## src/rtl/pwm_multi_adjust.sv

```systemverilog
// Multi-channel PWM duty/period adjuster: four debounced active-low buttons with
// hold-to-repeat step the duty and period of the channel picked by Sel.
module pwm_multi_adjust #(
  parameter int CH        = 4,
  parameter int DUTY_W    = 8,
  parameter int DUTY_MAX  = 100,
  parameter int DUTY_STEP = 10,
  parameter int DUTY_INIT = 50,
  parameter int PER_W     = 24,
  parameter int PER_MIN   = 50_000,
  parameter int PER_MAX   = 500_000,
  parameter int PER_STEP  = 50_000,
  parameter int PER_INIT  = 250_000,
  parameter int DEB_CYC   = 1_000_000,
  parameter int REP_DLY   = 25_000_000,
  parameter int REP_INT   = 5_000_000,
  parameter int WRAP      = 1,
  localparam int SEL_W    = (CH > 1) ? $clog2(CH) : 1
) (
  input  logic                  CLK,
  input  logic                  RST,
  input  logic [SEL_W-1:0]      Sel,
  input  logic                  AddDuty_In,
  input  logic                  SubDuty_In,
  input  logic                  AddPeriod_In,
  input  logic                  SubPeriod_In,
  output logic [CH*DUTY_W-1:0]  Duty,
  output logic [CH*PER_W-1:0]   Count_P,
  output logic [CH-1:0]         Upd
);

  localparam int DEB_W = $clog2(DEB_CYC + 1);
  localparam int TMR_W = $clog2(((REP_DLY > REP_INT) ? REP_DLY : REP_INT) + 1);

  localparam logic [DUTY_W:0] D_MIN  = '0;
  localparam logic [DUTY_W:0] D_MAX  = (DUTY_W+1)'(DUTY_MAX);
  localparam logic [DUTY_W:0] D_STEP = (DUTY_W+1)'(DUTY_STEP);
  localparam logic [PER_W:0]  P_MIN  = (PER_W+1)'(PER_MIN);
  localparam logic [PER_W:0]  P_MAX  = (PER_W+1)'(PER_MAX);
  localparam logic [PER_W:0]  P_STEP = (PER_W+1)'(PER_STEP);

  typedef enum logic [1:0] {IDLE, PRESS, REPEAT} repState_t;

  // Button order: 0 duty up, 1 duty down, 2 period up, 3 period down.
  logic [3:0] rawN;
  logic [3:0] stepEvt;

  assign rawN = {SubPeriod_In, AddPeriod_In, SubDuty_In, AddDuty_In};

  for (genvar b = 0; b < 4; b++) begin : gBtn
    logic             syncA;
    logic             syncB;
    logic             debLvl;
    logic [DEB_W-1:0] debCnt;
    repState_t        repState;
    repState_t        repNext;
    logic [TMR_W-1:0] tmr;
    logic [TMR_W-1:0] tmrNext;
    logic             evt;

    always_ff @(posedge CLK) begin
      if (RST) begin
        syncA  <= 1'b1;
        syncB  <= 1'b1;
        debLvl <= 1'b1;
        debCnt <= '0;
      end else begin
        syncA <= rawN[b];
        syncB <= syncA;
        if (syncB != debLvl) begin
          if (debCnt == DEB_W'(DEB_CYC - 1)) begin
            debLvl <= syncB;
            debCnt <= '0;
          end else begin
            debCnt <= debCnt + 1'b1;
          end
        end else begin
          debCnt <= '0;
        end
      end
    end

    always_ff @(posedge CLK) begin
      if (RST) begin
        repState <= IDLE;
        tmr      <= '0;
      end else begin
        repState <= repNext;
        tmr      <= tmrNext;
      end
    end

    // A debounced release wins over any pending repeat step.
    always_comb begin
      repNext = repState;
      tmrNext = tmr;
      evt     = 1'b0;
      if (debLvl) begin
        repNext = IDLE;
        tmrNext = '0;
      end else begin
        case (repState)
          IDLE: begin
            repNext = PRESS;
            tmrNext = '0;
            evt     = 1'b1;
          end
          PRESS: begin
            if (tmr == TMR_W'(REP_DLY - 1)) begin
              repNext = REPEAT;
              tmrNext = '0;
              evt     = 1'b1;
            end else begin
              tmrNext = tmr + 1'b1;
            end
          end
          REPEAT: begin
            if (tmr == TMR_W'(REP_INT - 1)) begin
              tmrNext = '0;
              evt     = 1'b1;
            end else begin
              tmrNext = tmr + 1'b1;
            end
          end
          default: repNext = IDLE;
        endcase
      end
    end

    assign stepEvt[b] = evt;
  end

  function automatic logic [DUTY_W-1:0] stepDuty(input logic [DUTY_W-1:0] cur, input logic up);
    logic [DUTY_W:0] w;
    logic [DUTY_W:0] r;
    w = {1'b0, cur};
    if (up) begin
      if (w >= D_MAX)               r = (WRAP != 0) ? D_MIN : D_MAX;
      else if (w + D_STEP > D_MAX)  r = D_MAX;
      else                          r = w + D_STEP;
    end else begin
      if (w <= D_MIN)               r = (WRAP != 0) ? D_MAX : D_MIN;
      else if (w < D_MIN + D_STEP)  r = D_MIN;
      else                          r = w - D_STEP;
    end
    return DUTY_W'(r);
  endfunction

  function automatic logic [PER_W-1:0] stepPer(input logic [PER_W-1:0] cur, input logic up);
    logic [PER_W:0] w;
    logic [PER_W:0] r;
    w = {1'b0, cur};
    if (up) begin
      if (w >= P_MAX)               r = (WRAP != 0) ? P_MIN : P_MAX;
      else if (w + P_STEP > P_MAX)  r = P_MAX;
      else                          r = w + P_STEP;
    end else begin
      if (w <= P_MIN)               r = (WRAP != 0) ? P_MAX : P_MIN;
      else if (w < P_MIN + P_STEP)  r = P_MIN;
      else                          r = w - P_STEP;
    end
    return PER_W'(r);
  endfunction

  logic [DUTY_W-1:0] dutyR [CH];
  logic [PER_W-1:0]  perR  [CH];
  logic [CH-1:0]     updR;

  logic              selOk;
  logic [SEL_W-1:0]  selIdx;
  logic              dutyMove;
  logic              perMove;
  logic [DUTY_W-1:0] curDuty;
  logic [DUTY_W-1:0] nextDuty;
  logic [PER_W-1:0]  curPer;
  logic [PER_W-1:0]  nextPer;
  logic              dutyChg;
  logic              perChg;

  assign selOk    = (int'(Sel) < CH);
  assign selIdx   = selOk ? Sel : '0;
  // Opposing steps on the same quantity cancel.
  assign dutyMove = stepEvt[0] ^ stepEvt[1];
  assign perMove  = stepEvt[2] ^ stepEvt[3];
  assign curDuty  = dutyR[selIdx];
  assign curPer   = perR[selIdx];
  assign nextDuty = dutyMove ? stepDuty(curDuty, stepEvt[0]) : curDuty;
  assign nextPer  = perMove  ? stepPer(curPer, stepEvt[2])   : curPer;
  assign dutyChg  = selOk && dutyMove && (nextDuty != curDuty);
  assign perChg   = selOk && perMove  && (nextPer  != curPer);

  always_ff @(posedge CLK) begin
    if (RST) begin
      for (int k = 0; k < CH; k++) begin
        dutyR[k] <= DUTY_W'(DUTY_INIT);
        perR[k]  <= PER_W'(PER_INIT);
      end
      updR <= '0;
    end else begin
      updR <= '0;
      for (int k = 0; k < CH; k++) begin
        if (selIdx == SEL_W'(k)) begin
          if (dutyChg) dutyR[k] <= nextDuty;
          if (perChg)  perR[k]  <= nextPer;
          updR[k] <= dutyChg | perChg;
        end
      end
    end
  end

  for (genvar k = 0; k < CH; k++) begin : gOut
    assign Duty[k*DUTY_W +: DUTY_W]  = dutyR[k];
    assign Count_P[k*PER_W +: PER_W] = perR[k];
  end

  assign Upd = updR;

endmodule

```

## config.mk

```make
export PLATFORM = asap7
export DESIGN_NAME = pwm_multi_adjust
export DESIGN_NICKNAME = d
export VERILOG_FILES = /design/src/rtl/pwm_multi_adjust.sv
export SDC_FILE = /design/constraint.sdc
export NUM_CORES = 1
export LEC_CHECK = 0
export BUFFER_PORTS_ARGS = -buffer_cell BUFx2_ASAP7_75t_R
export CORE_MARGIN = 1.2
export CORE_UTILIZATION = 60
export CORNER = BC
export DETAILED_ROUTE_END_ITERATION = 8
export GPL_ROUTABILITY_DRIVEN = 0
export PLACE_DENSITY = 0.92
export SETUP_SLACK_MARGIN = 10.0
export SYNTH_ARGS = -nofsm -noshare
export SYNTH_HDL_FRONTEND = slang
export SYNTH_SLANG_ARGS = --single-unit
```

## constraint.sdc

```tcl
# times in ps, capacitances in fF
create_clock -name CLK -period 430 [get_ports CLK]
set_clock_uncertainty 5 [all_clocks]
set_input_delay 43 -clock CLK [delete_from_list [all_inputs] [get_ports CLK]]
set_output_delay 43 -clock CLK [all_outputs]
set_load 1 [all_outputs]
```

==> flow_metrics.env <==
export IMPL_syn_avg_cell_area_um2=0.125
export IMPL_drc=0
export IMPL_tns_ps=0
export IMPL_cts_buffer_depth=3
export IMPL_ys_seq_area_share_pct=38.9
export IMPL_dp_hpwl_um=3720
export IMPL_path_class="flop to flop"
export IMPL_async_flop_share_pct=0
export IMPL_insertion_delay_ps=75
export IMPL_yosysTopAreaCell="DFFHQNx1"
export IMPL_min_path_type="primary input to flop"
export IMPL_ir_worst_vdd_mv=3.19
export IMPL_syn2layout_area_growth_pct=8.34
export IMPL_syn_nets=1990
export IMPL_use_m3_pct=24.6
export IMPL_ant_nets=0
export IMPL_fmaxAchievable_mhz=2480
export IMPL_ys_ff_latch=332
export IMPL_p_comb_share_pct=6.5
export IMPL_cts_reportedPaths_clkPinSlew_ps=12
export IMPL_grt_usage_pct=11.7
export IMPL_synth_area_um2=249
export IMPL_htreeDepth=2
export IMPL_p_sw_w=0.000514
export IMPL_grt_busiest_layer="M2"
export IMPL_fp_dieH_um=22.8
export IMPL_leakagePower_nw=179
export IMPL_crit_arrival_ps=465
export IMPL_synth_commonest_cells="332 x DFFHQNx1, 241 x AND3x1, 207 x NAND2x1"
export IMPL_layout_drive_gt1_share_pct=28.0
export IMPL_required_ps=492
export IMPL_clkPwrFrac_pct=43.1
export IMPL_endpoint_kind="flop"
export IMPL_path_delay_family="simple AND/OR/NAND/NOR gates"
export IMPL_crit_top_cell="OR4x2"
export IMPL_die_x_um=22.8
export IMPL_dr_pass1_iters=4
export IMPL_final_max_slew_viol_count=0
export IMPL_post_cts_repair_setup_buffers=0
export IMPL_rows=74
export IMPL_slowest_delay_ps=52
export IMPL_synth_main_ff_cell="DFFHQNx1"
export IMPL_cts_sinks=332
export IMPL_finalNonFillerCells=2281
export IMPL_power_density_nw_per_um2=8600
export IMPL_final_min_clock_period_ps=403
export IMPL_core_um2=406
export IMPL_post_cts_resized=0
export IMPL_seqPwrFrac_pct=50.4
export IMPL_setup_violations=0
export IMPL_grt_max_degree=73
export IMPL_globalRoutem4Util_pct=3.14
export IMPL_grt_pass1_vias=16600
export IMPL_ctsRootBufferMaster="BUFx4"
export IMPL_cp_max_fo=6
export IMPL_grt_overflow=0
export IMPL_dp_cells=2198
export IMPL_crit_buf_inv=0
export IMPL_viasPerCell=7.96
export IMPL_io_buffers=139
export IMPL_ys_top_cells_by_area="DFFHQNx1 39%, AND3x1 8.5%, NAND2x1 7.3%, AO21x1 4.5%, OR3x1 3.6%"
export IMPL_maxSlewHeadroom_pct=26.9
export IMPL_finalHoldViolCount=0
export IMPL_period_share_pct=93.8
export IMPL_cts_tree="done"
export IMPL_wl_um=5120
export IMPL_path_cells="NOR2x2 -> OR4x2 -> OR5x1 -> OR5x2 -> OR4x2 -> OR3x2 -> OR4x2 -> OR5x1 -> XOR2x2 -> AND2x4"
export IMPL_wl_per_cell_um=2.24
export IMPL_switching_share_pct=22.2
export IMPL_drv_cap=0
export IMPL_status="completed"
export IMPL_grt_util_m2_pct=26.5
export IMPL_num_vias=18100
export IMPL_yosysMostFrequentCell="DFFHQNx1"
export IMPL_final_nets=2111
export IMPL_initial_core_util_pct=61.3
export IMPL_crit_slowest_cell="DFFHQNx1"
export IMPL_drt_iter0_markers=568
export IMPL_worst_pin_slew_ps=234
export IMPL_antenna_cells=0
export IMPL_crit_path_start_kind="flop"
export IMPL_synthCells=1982
export IMPL_grt_pass1_wl_um=8080
export IMPL_yosysWarnings=1
export IMPL_die_area_um2=518
export IMPL_rsz0062_at_grt="false"
export IMPL_io_pins=140
export IMPL_cts_inserted_buffers=39
export IMPL_p_int_w=0.00180
export IMPL_synth_top_cell_area_share_pct=38.9
export IMPL_synthDistinctLibCells=43
## power by group through the flow
stage / Sequential, W / Combinational [W] / Clock, W
floorplan: 0.00120 / 0.000136 / 0
global placement: 0.00121 / 0.000143 / 0
detailed placement: 0.00121 / 0.000145 / 0
CTS: 0.00117 / 0.000148 / 0.00100
global route: 0.00117 / 0.000155 / 0.00104
finish: 0.00117 / 0.000150 / 0.00100
## kinds of logic after synthesis
kind of cell	count (synthesis)	share of synthesized area [%]
and+or+nand+nor	936	34.8
AOI/OAI and AO/OA	360	16.2
DFF	332	38.9
buffers and inverters	296	6.37
xor gates and xnor gates	58	3.74
## cells in the final DEF, fill, tap and decap left out, types with 5 or more instances in the layout
master    count
AO211x2       5
AND4x1       38
OR2x2        92
NAND3x1       5
XNOR2x2      24
INVx1       201
BUFx3        20
NOR2x1       70
OA211x2      60
OR4x1        48
AOI21x1      41
AO32x1        8
AND3x1      241
XOR2x2       34
OR5x1        21
AO21x1      128
BUFx8        36
AND2x2       66
BUFx2       164
AND5x1        7
DFFHQNx1    332
NOR3x1       22
NAND2x1     207
AOI211x1     10
OR3x1       103
BUFx4         5
OA21x2       42
OA31x2        5
BUFx12        5
OAI21x1      43
BUFx4f        9
AO221x1       6
## worst register-to-register path: stages (launching register included)
cell and delay (ps):
DFFHQNx1 52, NOR2x2 18, OR4x2 40, OR5x1 46
OR5x2 50, OR4x2 39, OR3x2 29, OR4x2 37
OR5x1 38, XOR2x2 27, AND2x4 13
## routing by layer
metal	routed length (um)	share of wire, %
M7	0	0
M6	0	0
M5	170	3.3
M4	651	13
M3	2550	50
M2	1750	34
## state kept, by name (all words and copies together) (netlist names)
name           cells
gBtn.tmr         100
Upd                4
gBtn.repState      8
gBtn.debLvl        4
gBtn.syncA         4
gBtn.syncB         4
perR              96
dutyR             32
gBtn.debCnt       80
## stage by stage
step / util (%) / hold WS [ps] / cell area [um^2] / total power [W] / worst slack, ps
6_report: 66.4 / 12.7 / 269 / 0.00232 / 26.7
5_1_grt: 66.4 / 8.25 / 269 / 0.00236 / 21.2
4_1_cts: 66.4 / 7.48 / 269 / 0.00232 / 29.8
3_5_place_dp: 63.7 / 26.0 / 258 / 0.00135 / 25.5
3_3_place_gp: 63.7 / 25.8 / 258 / 0.00135 / 30.1
2_1_floorplan: - / 25.4 / 249 / 0.00134 / 37.5
## final timing paths
path / from / to / slack, ps / cells after the start
max: gBtn[2].repState[1] / gBtn[2].tmr[24] / 27 / 10
min: SubPeriod_In / gBtn[3].syncA / 13 / 5
max reg2reg: gBtn[2].repState[1] / gBtn[2].tmr[24] / 27 / 10
min reg2reg: gBtn[1].syncA / gBtn[1].syncB / 24 / 1
## final cells by class
cell class              instances  area (um^2)
repair buffers                173         13.1
clock buffers                  69         10.0
fillers                      1863          136
well taps                     148         4.32
clock inverters                 2        0.190
multi-input cells            1354          136
inverters                     203         8.91
flip-flops and latches        332         96.8
## repair_timing
item / 4_1_cts / 5_1_grt
endpoints found under the hold margin: 4 / 0
endpoints found under the setup margin: 0 / 0
hold buffers: 12 / 0
Note: power is estimated with default switching activity, not from simulation.
